### src/rtl/tluh_protocol_monitor.sv
// Passive TileLink-UH slave-port checker: tracks in-flight requests per source and latches sticky protocol errors.
// Optional watchdog (err[8]) is built only when TLUH_MON_TIMEOUT_EN is defined.
module tluh_protocol_monitor #(
  parameter int AW      = 32,
  parameter int DW      = 32,
  parameter int RS      = 4,
  parameter int MAX     = 2,
  parameter int ATOMIC  = 0,
  parameter int MAXSIZE = 2,
  parameter int TIMEOUT = 1024
) (
  input  logic              slave_clock_i,
  input  logic              slave_reset_i,
  input  logic [2:0]        slave_a_opcode,
  input  logic [2:0]        slave_a_param,
  input  logic [3:0]        slave_a_size,
  input  logic [RS-1:0]     slave_a_source,
  input  logic [AW-1:0]     slave_a_address,
  input  logic [DW/8-1:0]   slave_a_mask,
  input  logic [DW-1:0]     slave_a_data,
  input  logic              slave_a_corrupt,
  input  logic              slave_a_valid,
  input  logic              slave_a_ready,
  input  logic [2:0]        slave_d_opcode,
  input  logic [1:0]        slave_d_param,
  input  logic [3:0]        slave_d_size,
  input  logic [RS-1:0]     slave_d_source,
  input  logic              slave_d_denied,
  input  logic [DW-1:0]     slave_d_data,
  input  logic              slave_d_corrupt,
  input  logic              slave_d_valid,
  input  logic              slave_d_ready,
  input  logic              clear_i,
  output logic [RS:0]       outstanding_o,
  output logic [8:0]        error_o,
  output logic [3:0]        first_error_o
);
  localparam int BPB = DW / 8;
  localparam int LB  = $clog2(BPB);
  localparam int NS  = 1 << RS;
  localparam int OW  = RS + 1;
  localparam int AVW = 3 + 3 + 4 + RS + AW + BPB + DW + 1;
  localparam int DVW = 3 + 2 + 4 + RS + 1 + DW + 1;
  localparam logic [3:0]    LB_W      = 4'(LB);
  localparam logic [3:0]    MAXSIZE_W = 4'(MAXSIZE);
  localparam logic [OW-1:0] MAX_W     = OW'(MAX);

  typedef enum logic {IDLE, BURST} burst_e;

  function automatic logic [15:0] beats_m1(input logic [3:0] size);
    return (size > LB_W) ? (16'd1 << (size - LB_W)) - 16'd1 : 16'd0;
  endfunction

  function automatic logic [BPB-1:0] lane_mask(input logic [LB-1:0] off, input logic [3:0] size);
    logic [BPB-1:0] m;
    if (size >= LB_W) m = '1;
    else              m = BPB'((32'd1 << (32'd1 << size)) - 32'd1) << off;
    return m;
  endfunction

  function automatic logic [3:0] lowest_bit(input logic [8:0] v);
    logic [3:0] idx;
    idx = '0;
    for (int i = 8; i >= 0; i--) if (v[i]) idx = 4'(i);
    return idx;
  endfunction

  wire a_fire = slave_a_valid & slave_a_ready;
  wire d_fire = slave_d_valid & slave_d_ready;
  wire [AVW-1:0] a_vec = {slave_a_opcode, slave_a_param, slave_a_size, slave_a_source,
                          slave_a_address, slave_a_mask, slave_a_data, slave_a_corrupt};
  wire [DVW-1:0] d_vec = {slave_d_opcode, slave_d_param, slave_d_size, slave_d_source,
                          slave_d_denied, slave_d_data, slave_d_corrupt};

  logic           a_stall_q, d_stall_q;
  logic [AVW-1:0] a_hold_q;
  logic [DVW-1:0] d_hold_q;

  logic [NS-1:0]  tbl_valid;
  logic [3:0]     tbl_size [NS];
  logic           tbl_data [NS];

  burst_e         a_state, d_state;
  logic [15:0]    a_cnt, d_cnt;
  logic [2:0]     a_op_q, d_op_q;
  logic [3:0]     a_size_q, d_size_q;
  logic [RS-1:0]  a_src_q, d_src_q;
  logic [AW-1:0]  a_addr_q;
  logic           d_known_q;

  logic           timeout_hit;
  logic [OW-1:0]  out_next;
  logic [8:0]     new_err;

  // A-side request decode
  wire        a_first   = a_fire && (a_state == IDLE);
  wire [15:0] a_bm1     = (slave_a_opcode == 3'd0) ? beats_m1(slave_a_size) : 16'd0;
  wire        a_atomic  = (slave_a_opcode == 3'd2) || (slave_a_opcode == 3'd3);
  wire        a_exp_dat = a_atomic || (slave_a_opcode == 3'd4);
  wire [3:0]  al_bits   = (slave_a_size < LB_W) ? slave_a_size : LB_W;
  wire        a_misal   = |(slave_a_address[LB-1:0] & LB'((32'd1 << al_bits) - 32'd1));
  logic       a_op_ok;
  always_comb begin
    // NOTE: every always_comb output gets a default first so no latch can be inferred.
    a_op_ok = 1'b0;
    case (slave_a_opcode)
      3'd0, 3'd1, 3'd4: a_op_ok = (slave_a_param == 3'd0);
      3'd2, 3'd3:       a_op_ok = (ATOMIC != 0);
      default:          a_op_ok = 1'b0;
    endcase
  end
  wire a_size_bad  = (slave_a_size > MAXSIZE_W) || (a_atomic && slave_a_size > LB_W) || a_misal ||
                     (slave_a_mask != lane_mask(slave_a_address[LB-1:0], slave_a_size));
  wire a_burst_bad = a_fire && (a_state == BURST) &&
                     ({slave_a_opcode, slave_a_size, slave_a_source, slave_a_address} !=
                      {a_op_q, a_size_q, a_src_q, a_addr_q});

  // D-side response decode; retire uses the source captured on the first beat
  wire        d_first     = d_fire && (d_state == IDLE);
  wire        d_known     = tbl_valid[slave_d_source];
  wire [15:0] d_bm1       = (slave_d_opcode == 3'd1) ? beats_m1(slave_d_size) : 16'd0;
  wire        d_first_bad = d_first && d_known &&
                            ((slave_d_opcode != {2'b00, tbl_data[slave_d_source]}) ||
                             (slave_d_size != tbl_size[slave_d_source]));
  wire        d_burst_bad = d_fire && (d_state == BURST) &&
                            ({slave_d_opcode, slave_d_size, slave_d_source} != {d_op_q, d_size_q, d_src_q});
  wire        d_last      = d_fire && (((d_state == IDLE) && (d_bm1 == 16'd0)) ||
                                       ((d_state == BURST) && (d_cnt == 16'd1)));
  wire        d_retire    = d_last && ((d_state == IDLE) ? d_known : d_known_q);
  wire [RS-1:0] d_ret_src = (d_state == IDLE) ? slave_d_source : d_src_q;

  always_comb begin
    out_next = outstanding_o;
    if (a_first && !d_retire && outstanding_o != '1)      out_next = outstanding_o + 1'b1;
    else if (d_retire && !a_first && outstanding_o != '0) out_next = outstanding_o - 1'b1;
    new_err    = '0;
    new_err[0] = a_stall_q && (!slave_a_valid || a_vec != a_hold_q);
    new_err[1] = d_stall_q && (!slave_d_valid || d_vec != d_hold_q);
    new_err[2] = a_fire && !a_op_ok;
    new_err[3] = a_fire && a_size_bad;
    new_err[4] = a_first && tbl_valid[slave_a_source] && !(d_retire && d_ret_src == slave_a_source);
    new_err[5] = d_first && !d_known;
    new_err[6] = a_burst_bad || d_first_bad || d_burst_bad;
    new_err[7] = out_next > MAX_W;
    new_err[8] = timeout_hit;
  end

  // NOTE: sequential state is written with non-blocking assignments only.
  always_ff @(posedge slave_clock_i or negedge slave_reset_i) begin
    if (!slave_reset_i) begin
      a_stall_q <= 1'b0;
      d_stall_q <= 1'b0;
      a_hold_q  <= '0;
      d_hold_q  <= '0;
    end else begin
      a_stall_q <= slave_a_valid & ~slave_a_ready;
      d_stall_q <= slave_d_valid & ~slave_d_ready;
      a_hold_q  <= a_vec;
      d_hold_q  <= d_vec;
    end
  end

  // Retire is applied before allocate so a same-cycle reuse of one source is legal
  always_ff @(posedge slave_clock_i or negedge slave_reset_i) begin
    if (!slave_reset_i) begin
      tbl_valid <= '0;
    end else begin
      if (d_retire) tbl_valid[d_ret_src]      <= 1'b0;
      if (a_first)  tbl_valid[slave_a_source] <= 1'b1;
    end
  end

  // NOTE: the table payload has no reset; it is only read while its valid bit is set.
  always_ff @(posedge slave_clock_i) begin
    if (a_first) begin
      tbl_size[slave_a_source] <= slave_a_size;
      tbl_data[slave_a_source] <= a_exp_dat;
    end
  end

  always_ff @(posedge slave_clock_i or negedge slave_reset_i) begin
    if (!slave_reset_i) begin
      a_state  <= IDLE;
      a_cnt    <= '0;
      a_op_q   <= '0;
      a_size_q <= '0;
      a_src_q  <= '0;
      a_addr_q <= '0;
    end else begin
      case (a_state)
        IDLE: if (a_fire && a_bm1 != 16'd0) begin
          a_state  <= BURST;
          a_cnt    <= a_bm1;
          a_op_q   <= slave_a_opcode;
          a_size_q <= slave_a_size;
          a_src_q  <= slave_a_source;
          a_addr_q <= slave_a_address;
        end
        BURST: if (a_fire) begin
          a_cnt <= a_cnt - 16'd1;
          if (a_cnt == 16'd1) a_state <= IDLE;
        end
        default: a_state <= IDLE;
      endcase
    end
  end

  always_ff @(posedge slave_clock_i or negedge slave_reset_i) begin
    if (!slave_reset_i) begin
      d_state   <= IDLE;
      d_cnt     <= '0;
      d_op_q    <= '0;
      d_size_q  <= '0;
      d_src_q   <= '0;
      d_known_q <= 1'b0;
    end else begin
      case (d_state)
        IDLE: if (d_fire && d_bm1 != 16'd0) begin
          d_state   <= BURST;
          d_cnt     <= d_bm1;
          d_op_q    <= slave_d_opcode;
          d_size_q  <= slave_d_size;
          d_src_q   <= slave_d_source;
          d_known_q <= d_known;
        end
        BURST: if (d_fire) begin
          d_cnt <= d_cnt - 16'd1;
          if (d_cnt == 16'd1) d_state <= IDLE;
        end
        default: d_state <= IDLE;
      endcase
    end
  end

`ifdef TLUH_MON_TIMEOUT_EN
  logic [15:0] wd_q;
  always_ff @(posedge slave_clock_i or negedge slave_reset_i) begin
    if (!slave_reset_i)                           wd_q <= '0;
    else if (outstanding_o == '0 || d_fire)       wd_q <= '0;
    else if (wd_q != 16'(TIMEOUT))                wd_q <= wd_q + 16'd1;
  end
  assign timeout_hit = (outstanding_o != '0) && !d_fire && (wd_q == 16'(TIMEOUT - 1));
`else
  // Watchdog not built; TIMEOUT is never negative so err[8] stays 0
  assign timeout_hit = (TIMEOUT < 0);
`endif

  // A clear in the same cycle as a new error keeps the new error
  always_ff @(posedge slave_clock_i or negedge slave_reset_i) begin
    if (!slave_reset_i) begin
      outstanding_o <= '0;
      error_o       <= '0;
      first_error_o <= '0;
    end else begin
      outstanding_o <= out_next;
      if (clear_i) begin
        error_o       <= new_err;
        first_error_o <= (new_err != '0) ? lowest_bit(new_err) : 4'd0;
      end else begin
        error_o <= error_o | new_err;
        if (error_o == '0 && new_err != '0) first_error_o <= lowest_bit(new_err);
      end
    end
  end
endmodule

### config.mk
export PLATFORM = ihp-sg13g2
export DESIGN_NAME = tluh_protocol_monitor
export DESIGN_NICKNAME = d
export VERILOG_FILES = /design/src/rtl/tluh_protocol_monitor.sv
export SDC_FILE = /design/constraint.sdc
export NUM_CORES = 1
export LEC_CHECK = 0
export ABC_AREA = 1
export BUFFER_PORTS_ARGS = -buffer_cell sg13g2_buf_2
export CAP_MARGIN = 20
export CORE_AREA = 18 18 304 250
export DETAILED_ROUTE_END_ITERATION = 7
export DIE_AREA = 0 0 322 268
export PLACE_DENSITY = 0.67
export REMOVE_ABC_BUFFERS = 1
export SLEW_MARGIN = 15
export SYNTH_ARGS = -nofsm -noshare
export SYNTH_HDL_FRONTEND = slang
export SYNTH_SLANG_ARGS = --single-unit
### constraint.sdc
create_clock -name slave_clock_i -period 1.7 [get_ports slave_clock_i]
set_input_delay 0.255 -clock slave_clock_i [delete_from_list [all_inputs] [get_ports slave_clock_i]]
set_output_delay 0.255 -clock slave_clock_i [all_outputs]
set_load 0.02 [all_outputs]
==> impl_metrics.env, run 1 <==
export IMPL_pwr_share_seq_pct=54.4
export IMPL_total_power_mw=23.83
export IMPL_pin_count=155
export IMPL_grt_pass1_wl_um=100800
export IMPL_violations="setup timing"
export IMPL_pwr_share_clk_pct=30.8
export IMPL_busiest_layer="Metal2"
export IMPL_clk_latency_ns=0.28
export IMPL_relSlewSlack_pct=87.06
export IMPL_clock_path_buffers=3
export IMPL_cp_start_kind="flip-flop"
export IMPL_cts_sinks=333
export IMPL_root_buffer="buf_16"
export IMPL_ir_drop_v=0.01794
export IMPL_dp_hpwl_um=52730
export IMPL_drv_fanout=0
export IMPL_gr_usage_all_layers_pct=9.787
export IMPL_rsz0062_at_grt="yes"
export IMPL_wl_per_cell_um=26.58
export IMPL_syn_to_final_growth_pct=26.74
export IMPL_first_iter_violations=779
export IMPL_crit_type="reg -> reg"
export IMPL_routed_wirelength_um=65840
export IMPL_fin_ws_ns=-0.1733
export IMPL_clock_skew_ns=0.006040
export IMPL_cpMostUsedCell="nand2_2"
export IMPL_grt_util_metal3_pct=16.92
export IMPL_status="finished with violations"
export IMPL_die_width_um=322
export IMPL_p_int_mw=18.82
export IMPL_leakage_nw=2030
export IMPL_worstPathRequired_ns=1.86
export IMPL_diodes=0
export IMPL_dp_slack_ns=-0.5002
export IMPL_max_stage_delay_ns=0.23
export IMPL_initial_utilization_pct=44.38
export IMPL_synth_top_area_cell="dfrbpq_1"
export IMPL_synth_top_area_share_pct=55.82
export IMPL_hold_class="in -> reg"
export IMPL_post_route_util_pct=56.25
export IMPL_tritoncts="done"
export IMPL_antenna_found_initial=0
export IMPL_powerDensity_nw_per_um2=643.3
export IMPL_worstPathArrival_ns=2.03
export IMPL_ys_warn_count=1
export IMPL_critical_path_max_fanout=4
export IMPL_layout_min_cycle_time_ns=1.873
export IMPL_grt_overflow_total=0
export IMPL_power_switching_mw=5.006
export IMPL_dr_wl_metal4_um=1707
export IMPL_grt_use_metal2_pct=22.60
export IMPL_fill_cells=3602
export IMPL_max_freq_mhz=533.8
export IMPL_worst_slew_pin_transition_ns=0.3245
export IMPL_ys_ff_latch=333
export IMPL_netlist_area_um2=29230
export IMPL_seq_area_frac_synth_pct=55.82
export IMPL_row_count=61
export IMPL_drt_vias_per_instance=5.803
export IMPL_final_nets=2609
export IMPL_swShare_pct=21.01
export IMPL_multi_input_area_um2=11070
export IMPL_htreeDepth=3
export IMPL_post_route_period_util_pct=110.2
export IMPL_ant_nets=0
export IMPL_power_frac_comb_pct=14.8
export IMPL_firstDrtPassIters=5
export IMPL_grt_max_degree=9
export IMPL_metal3WireLength_um=31040
export IMPL_setup_viol=4
export IMPL_vias=14370
export IMPL_die_area_um2=86300
export IMPL_grt_use_metal4_pct=0.1175
export IMPL_place_gp_congestion=0.5065
export IMPL_cts_made_buffers=51
export IMPL_tns_ns=-0.5154
export IMPL_slew_violations=0
export IMPL_syn_inst=1811
export IMPL_grt_pass1_vias=14890
export IMPL_drc=0
export IMPL_die_y_um=268
export IMPL_cts_hold_fix_buffers=0
export IMPL_clk_pin_slew_ns=0.02
export IMPL_hold_violations=0
export IMPL_max_cap_violations=0
export IMPL_synth_cell_types=33
export IMPL_avgSynthCellArea_um2=16.14
export IMPL_drive_gt1_share_pct=14.65
export IMPL_crit_chain="nand2b_1, o21ai_1, a221oi_1, nand4_1, nor3_2, and2_1, nand3_1, nand2_2, nand2_2, nor2b_2, nand4_1, nand2_2, nand2_2, nand3_1, nand2_1"
export IMPL_end_kind="flip-flop"
export IMPL_core_um2=65850
export IMPL_portBuffers=152
export IMPL_tap_cells=0
export IMPL_cp_slowest_cell="a221oi_1"
export IMPL_wl_metal2_um=33080
export IMPL_synth_area_leaders="dfrbpq_1 56%, o21ai_1 6.2%, nand2_1 6.0%"
export IMPL_seq_area_um2=16320
stage by stage:
stage / instance area, um2 / instances / hold slack, ns
2_1_floorplan: 29100 / 1810 / 0.2651
3_3_place_gp: 34100 / 2397 / 0.2737
3_5_place_dp: 34100 / 2397 / 0.2794
4_1_cts: 36820 / 2462 / 0.02010
5_1_grt: 37040 / 2477 / 0.01442
6_report: 37040 / 2477 / 0.07285
registers in the layout (all words and copies together), names as in the netlist, 16 cells and up:
name / flops
a_hold_q: 83
a_cnt: 16
tbl_valid: 16
a_addr_q: 32
tbl_data: 16
tbl_size: 64
d_hold_q: 47
d_cnt: 16
routing by layer:
layer / vias up / part of all wire, %
Metal1: 7505 / -
Metal2: 6566 / 50
Metal3: 300 / 47
Metal4: 2 / 2.6
Metal5: - / 0.0030
path summary, 6_finish.rpt:
path                                  from               end  slack (ns)  cells past startpoint
max                           a_hold_q[26]  first_error_o[2]       -0.17                     15
min in group asynchronous    slave_reset_i       a_hold_q[0]        0.40                      2
min reg2reg                      d_op_q[2]         d_op_q[2]        0.29                      1
max in group asynchronous    slave_reset_i      a_addr_q[31]        0.77                      4
min                        slave_a_data[8]       a_hold_q[9]        0.07                      1
max reg2reg                   a_hold_q[26]  first_error_o[2]       -0.17                     15
cells by family after synthesis:
kind of cell	synth area share [%]
AOI/OAI and AO/OA	12.97
buffers and inverters	6.705
xor gates and xnor gates	4.966
DFF	55.82
muxes	0.3725
and+or+nand+nor	19.11
other	0.04966
power groups by stage:
stage                     clock network, mW  registers [mW]  logic, mW
after floorplan                           0            13.0       1.88
after global placement                    0            13.0       3.28
after detailed placement                  0            13.0       3.37
after CTS                              7.37            13.0       3.42
after global routing                   7.65            13.1       3.92
final                                  7.33            13.0       3.52
final cells by class:
cell class	instances	area share, %
inverter	225	3.399
tie	82	1.607
multi-input combinational	1170	29.88
timing repair buffer	609	14.01
sequential	333	44.05
clock buffer	58	7.044
critical path: cells and delay by family, from the launching register on:
family             cells  cell delay [ns]
AOI/OAI and AO/OA      2             0.29
DFF                    1             0.17
and+or+nand+nor       13             1.28
synthesized netlist by cell type, drive strengths merged:
| library cell | number |
|---|---|
| dfrbpq | 333 |
| nand2 | 258 |
| inv | 225 |
| o21ai | 200 |
| nor2 | 156 |
| a21oi | 113 |
| nand3 | 92 |
| buf | 81 |
| xor2 | 64 |
| a22oi | 48 |
| nand2b | 47 |
| xnor2 | 36 |
| nor4 | 33 |
| nand4 | 30 |
| nor3 | 27 |
| a221oi | 23 |
| nor2b | 14 |
| and2 | 9 |
| a21o | 6 |
| mux2 | 6 |
| nand3b | 5 |
| or2 | 3 |
| tiehi | 1 |
| tielo | 1 |
what timing repair did:
action	4_1_cts	5_1_grt
pin swaps	15	31
gates cloned	0	0
resized for setup	10	28
setup buffers	8	17
setup endpoints to repair	4	12
placed cells by master (no fill, tap or decap), types with 10 or more instances in the layout:
master,instances
a21oi_1,108
a221oi_1,23
a22oi_1,48
buf_1,370
buf_16,57
buf_2,207
buf_4,14
buf_8,19
dfrbpq_1,330
inv_1,212
inv_2,10
nand2_1,235
nand2_2,23
nand2b_1,47
nand3_1,92
nand4_1,30
nor2_1,144
nor2_2,12
nor2b_1,12
nor3_1,25
nor4_1,27
o21ai_1,200
tiehi,80
xnor2_1,36
xor2_1,64
No activity file was read; power rests on OpenSTA's default activity.
==> run 2, diff against run 1 <==
Settings changed: CORE_AREA 18 18 304 250 to 18 18 282 233, DIE_AREA 0 0 322 268 to 0 0 300 251, PLACE_DENSITY 0.67 to 0.77.
==> run 2 against run 1 <==
  * The flow still finishes with violations (setup timing)
  * Global-route usage up 1.6 points
  * Register-to-register slack worse by 0.05 ns
  * Maximum frequency shrank 2.8%
  * Sequential cell count is the same
  * Critical endpoint is now first_error_o[1]
  * Largest cell class unchanged
  * Largest power group unchanged
==> impl_metrics.env, run 2 (synthesized netlist as in run 1, its figures left out) <==
export IMPL_regMostFlops="a_hold_q"
export IMPL_fin_area_um2=37290
export IMPL_rsz0062_at_grt="yes"
export IMPL_swShare_pct=21.45
export IMPL_drive_gt1_share_pct=14.49
export IMPL_worst_slew_pin_transition_ns=0.3428
export IMPL_hold_class="in -> reg"
export IMPL_power_frac_comb_pct=15.3
export IMPL_worstPathRequired_ns=1.88
export IMPL_pwr_share_seq_pct=55.4
export IMPL_place_gp_congestion=0.4947
export IMPL_clock_skew_ns=0.006697
export IMPL_initial_utilization_pct=52.40
export IMPL_die_area_um2=75300
export IMPL_p_int_mw=18.43
export IMPL_row_count=56
export IMPL_crit_type="reg -> reg"
export IMPL_relSlewSlack_pct=86.33
export IMPL_cp_start_kind="flip-flop"
export IMPL_dp_hpwl_um=52440
export IMPL_end_kind="flip-flop"
export IMPL_final_nets=2623
export IMPL_core_um2=55780
export IMPL_pin_count=155
export IMPL_die_width_um=300
export IMPL_fin_ws_ns=-0.2277
export IMPL_antenna_found_initial=0
export IMPL_pwr_share_clk_pct=29.2
export IMPL_clock_path_buffers=3
export IMPL_portBuffers=152
export IMPL_tritoncts="done"
export IMPL_violations="setup timing"
export IMPL_cp_slowest_cell="dfrbpq_2"
export IMPL_grt_pass1_vias=14950
export IMPL_root_buffer="buf_8"
export IMPL_setup_viol=4
export IMPL_gr_usage_all_layers_pct=11.40
export IMPL_htreeDepth=3
export IMPL_power_switching_mw=5.033
export IMPL_routed_wirelength_um=67710
export IMPL_drc=0
export IMPL_largest_registers="a_hold_q (83), tbl_size (64), d_hold_q (47)"
export IMPL_post_route_period_util_pct=113.4
export IMPL_max_cap_violations=0
export IMPL_powerDensity_nw_per_um2=629.2
export IMPL_wl_per_cell_um=27.18
export IMPL_drv_fanout=0
export IMPL_drt_vias_per_instance=5.987
export IMPL_max_freq_mhz=518.7
export IMPL_crit_chain="inv_2, nand4_1, nor2_1, nand3_1, a21oi_2, nand2_2, nor3_2, inv_2, nand2_2, nand3_1, nand2_1, nand2_2, nor2_2, nand4_1, nand2_2, nand2_2, o21ai_1"
export IMPL_grt_max_degree=9
export IMPL_cts_sinks=333
export IMPL_tap_cells=0
export IMPL_vias=14910
export IMPL_largest_register_ffs=83
export IMPL_fill_cells=2624
export IMPL_slew_violations=0
export IMPL_mostFrequentLayoutCell="buf_1"
export IMPL_hold_violations=0
export IMPL_leakage_nw=1430
export IMPL_ir_drop_v=0.01530
export IMPL_firstDrtPassIters=5
export IMPL_ant_nets=0
export IMPL_syn_to_final_growth_pct=27.57
export IMPL_layout_min_cycle_time_ns=1.928
export IMPL_first_iter_violations=1087
export IMPL_worstPathArrival_ns=2.11
export IMPL_multi_input_area_um2=11090
export IMPL_critical_path_max_fanout=4
export IMPL_grt_pass1_wl_um=101500
export IMPL_clk_latency_ns=0.32
export IMPL_dpl_instance_area_um2=33940
export IMPL_clk_pin_slew_ns=0.03
export IMPL_cpMostUsedCell="nand2_2"
export IMPL_seq_area_um2=16320
export IMPL_status="finished with violations"
export IMPL_dp_slack_ns=-0.4501
export IMPL_cts_made_buffers=51
export IMPL_diodes=0
export IMPL_max_stage_delay_ns=0.18
export IMPL_grt_overflow_total=0
export IMPL_die_y_um=251
export IMPL_final_cell_mix="354 x buf_1, 331 x dfrbpq_1, 232 x nand2_1"
run 2: cell count changes in the layout (fill, tap and decap cells not counted), sizes merged:
cell | before | now
dlygate4sd3 | 0 | 36
buf | 667 | 645
run 2: final timing paths:
path / from / endpoint / slack, ns / cells after the start
max: d_cnt[13] / first_error_o[1] / -0.23 / 17
min: slave_d_denied / d_hold_q[33] / 0.04 / 1
max reg2reg: d_cnt[13] / first_error_o[1] / -0.23 / 17
min reg2reg: a_op_q[0] / a_op_q[0] / 0.28 / 1
max in group asynchronous: slave_reset_i / a_hold_q[38] / 0.82 / 4
min in group asynchronous: slave_reset_i / a_cnt[11] / 0.32 / 2
run 2: through the flow:
step	power, mW	utilization [%]	instances	setup TNS, ns	hold WS, ns
global placement	16.21	60.84	2375	-1.358	0.2737
CTS	23.26	65.69	2456	-0.5481	0.0002400
floorplan	14.84	-	1810	-56.09	0.2651
global route	24.21	66.85	2491	-1.363	-0.00008643
finish	23.46	66.85	2491	-0.7483	0.04148
detailed placement	16.39	60.84	2375	-2.071	0.2787
run 2: layer usage:
| layer | vias to the layer above | routed length (um) | share of wire [%] | track usage (%) |
|---|---|---|---|---|
| Metal3 | 460 | 30700 | 45 | 18.69 |
| Metal1 | 7548 | - | - | - |
| Metal5 | - | 72 | 0.11 | 0 |
| Metal4 | 8 | 2607 | 3.9 | 0.2129 |
| Metal2 | 6897 | 34340 | 51 | 27.62 |
run 2: repair_timing:
| item | in CTS | in global routing |
|---|---|---|
| endpoints found under the setup margin | 5 | 22 |
| pin swaps | 16 | 27 |
| endpoints found under the hold margin | 9 | 27 |
| resized for setup | 12 | 27 |
| hold buffers | 9 | 27 |
| setup buffers | 15 | 9 |
run 2: layout make-up:
| type | instances | area share (%) |
|---|---|---|
| repair buffers | 623 | 15.05 |
| multi-input cells | 1170 | 29.74 |
| tie cells | 82 | 1.596 |
| clock buffers | 58 | 6.472 |
| inverters | 225 | 3.382 |
| flip-flops and latches | 333 | 43.76 |
run 2: power groups by stage:
stage	registers [mW]	logic, mW	clock network, mW
6_report	13.0	3.60	6.86
2_1_floorplan	13.0	1.88	0
4_1_cts	13.0	3.43	6.85
3_5_place_dp	13.0	3.34	0
3_3_place_gp	13.0	3.20	0
5_1_grt	13.1	3.97	7.14
run 2: critical path: cells and delay by family (launching register included):
family | cells | cell delay (ns)
buffers and inverters | 2 | 0.11
AND/OR/NAND/NOR | 13 | 1.26
flip-flops | 1 | 0.18
AO/OA/AOI/OAI | 2 | 0.22
==> run 3, diff against run 2 <==
Settings changed: GPL_TIMING_DRIVEN set to 0.
==> run 3 against run 2 <==
  * The flow still finishes with violations (setup timing)
  * Register-to-register slack lost 0.10 ns
  * Critical path depth shrank 2
  * Final area shrank 4.1%
  * Utilization shrank 2.7 points
  * Worst hold slack lost 0.0014 ns
  * Combinational power shrank 7.8%
  * Setup slack lost 0.15 ns
  * Maximum frequency shrank 7.1%
  * Sequential power is essentially flat
==> impl_metrics.env, run 3 (synthesized netlist as in run 1, its figures left out) <==
export IMPL_hold_violations=0
export IMPL_r2r_end="first_error_o[2]"
export IMPL_wl_metal2_um=33770
export IMPL_metal3WireLength_um=30180
export IMPL_mostFrequentLayoutCell="dfrbpq_1"
export IMPL_status="finished with violations"
export IMPL_setup_reg_to_reg_worst_slack_ns=-0.33
export IMPL_clk_pin_slew_ns=0.03
export IMPL_relSlewSlack_pct=85.63
export IMPL_dpl_instance_area_um2=31550
export IMPL_wl_per_cell_um=29.90
export IMPL_leakage_nw=1516
export IMPL_grt_max_degree=9
export IMPL_dr_wl_metal4_um=3645
export IMPL_hold_class="in -> reg"
export IMPL_hp_start="slave_d_data[11]"
export IMPL_fin_area_um2=35760
export IMPL_max_cap_violations=0
export IMPL_grt_overflow_total=0
export IMPL_antenna_found_initial=0
export IMPL_cts_made_buffers=51
export IMPL_multi_input_area_um2=11140
export IMPL_crit_type="in -> reg"
export IMPL_clock_path_buffers=3
export IMPL_layout_min_cycle_time_ns=2.075
export IMPL_grt_pass1_vias=14020
export IMPL_clock_skew_ns=0.006183
export IMPL_rsz0062_at_grt="yes"
export IMPL_drive_gt1_share_pct=15.17
export IMPL_place_gp_congestion=0.4750
export IMPL_dpl_cell_count=2110
export IMPL_end_kind="flip-flop"
export IMPL_dp_slack_ns=-1.339
export IMPL_pin_count=155
export IMPL_max_freq_mhz=482.0
export IMPL_drv_fanout=0
export IMPL_fin_ws_ns=-0.3748
export IMPL_worst_slew_pin_transition_ns=0.3602
export IMPL_cp_slowest_cell="nand3_1"
export IMPL_die_y_um=251
export IMPL_core_um2=55780
export IMPL_ir_drop_v=0.03421
export IMPL_die_area_um2=75300
export IMPL_seq_area_um2=16320
export IMPL_tap_cells=0
export IMPL_crit_chain="buf_2, inv_2, a221oi_1, nand3_1, or2_1, nor4_2, nand3_1, nand2_2, nand2_2, nor2b_2, nand4_1, nand2_2, nand2_2, nand3_1, nand2_1"
export IMPL_root_buffer="buf_8"
export IMPL_tritoncts="done"
export IMPL_max_stage_delay_ns=0.25
export IMPL_worstPathArrival_ns=2.28
export IMPL_total_power_mw=23.21
export IMPL_cp_start_kind="primary input"
export IMPL_gr_usage_all_layers_pct=11.21
export IMPL_drt_vias_per_instance=6.394
export IMPL_holdPathStages=1
export IMPL_r2r_start="a_hold_q[35]"
export IMPL_setup_worst_path_start="slave_a_size[1]"
export IMPL_portBuffers=152
export IMPL_whs_endpoint="d_hold_q[12]"
export IMPL_final_nets=2393
export IMPL_grt_pass1_wl_um=99040
export IMPL_clk_latency_ns=0.32
export IMPL_syn_to_final_growth_pct=22.35
export IMPL_regMostFlops="a_hold_q"
export IMPL_drc=0
export IMPL_largest_registers="a_hold_q (83), tbl_size (64), d_hold_q (47)"
export IMPL_cpMostUsedCell="nand2_2"
export IMPL_critical_path_max_fanout=8
export IMPL_rr_worst_depth=15
export IMPL_largest_register_ffs=83
export IMPL_first_iter_violations=1196
export IMPL_ant_nets=0
export IMPL_post_route_period_util_pct=122.0
export IMPL_cts_sinks=333
export IMPL_violations="setup timing"
export IMPL_routed_wirelength_um=67610
export IMPL_firstDrtPassIters=5
export IMPL_instances_no_fill=2261
export IMPL_powerDensity_nw_per_um2=649.1
export IMPL_fill_cells=2667
export IMPL_die_width_um=300
export IMPL_dp_hpwl_um=50910
export IMPL_initial_utilization_pct=52.40
export IMPL_diodes=0
export IMPL_worstPathRequired_ns=1.90
export IMPL_final_cell_mix="328 x dfrbpq_1, 230 x nand2_1, 208 x inv_1"
export IMPL_vias=14460
export IMPL_slew_violations=0
export IMPL_setup_viol=4
export IMPL_row_count=56
export IMPL_htreeDepth=3
run 3: changes by cell type in the layout (fill, tap and decap cells not counted), moves of 5 or more:
cell           before  now
buf_1             354  138
buf_2             201  175
dlygate4sd3_1      36   59
buf_4              16    9
buf_8              25   20
nor2_1            142  137
nor2_2             14   19
run 3: worst max-delay path, delay by kind of cell:
kind	cells	cell delay, ns
compound gates	1	0.21
buf+inv	2	0.34
simple gates	12	1.47
run 3: final cells by class:
type                            instances  area share, %
Clock buffer                           58          6.748
Inverter                              225          3.572
Multi-Input combinational cell       1170          31.16
Sequential cell                       333          45.64
Tie cell                               82          1.664
Timing Repair Buffer                  393          11.21
run 3: worst max-delay path by stage:
| stage | end | slack, ns | depth (start not counted) |
|---|---|---|---|
| final | first_error_o[2] | -0.37 | 15 |
| after global routing | first_error_o[2] | -0.49 | 15 |
| after CTS | first_error_o[2] | -0.31 | 18 |
| after detailed placement | first_error_o[2] | -1.34 | 22 |
| after global placement | a_addr_q[4] | -2.73 | 6 |
| after floorplan | a_addr_q[25] | -1.26 | 5 |
run 3: where the power goes:
group	internal (mW)	switching, mW
sequential	12.4	0.639
combinational	1.38	1.94
clock	4.51	2.35
total	18.3	4.94
run 3: per-layer routing:
| metal | GRT usage (%) | up-vias | part of all wire [%] |
|---|---|---|---|
| Metal5 | 0 | - | 0.021 |
| Metal3 | 18.13 | 588 | 45 |
| Metal1 | - | 7074 | - |
| Metal2 | 27.51 | 6793 | 50 |
| Metal4 | 0.2014 | 2 | 5.4 |
run 3: what timing repair did:
| action | 4_1_cts | 5_1_grt |
|---|---|---|
| hold endpoints to repair | 13 | 46 |
| endpoints found under the setup margin | 139 | 111 |
| resized for setup | 80 | 47 |
| pin swaps | 25 | 33 |
| setup buffers | 21 | 20 |
| hold buffers | 13 | 46 |
run 3: per-stage QoR:
stage | hold slack [ns] | setup TNS [ns] | util, %
final | 0.04012 | -1.186 | 64.11
after floorplan | 0.2651 | -56.09 | -
after detailed placement | 0.2757 | -49.54 | 56.57
after CTS | 0.0001539 | -0.9163 | 62.08
after global placement | 0.2741 | -649.49 | 54.64
after global routing | 0.001468 | -1.923 | 64.11
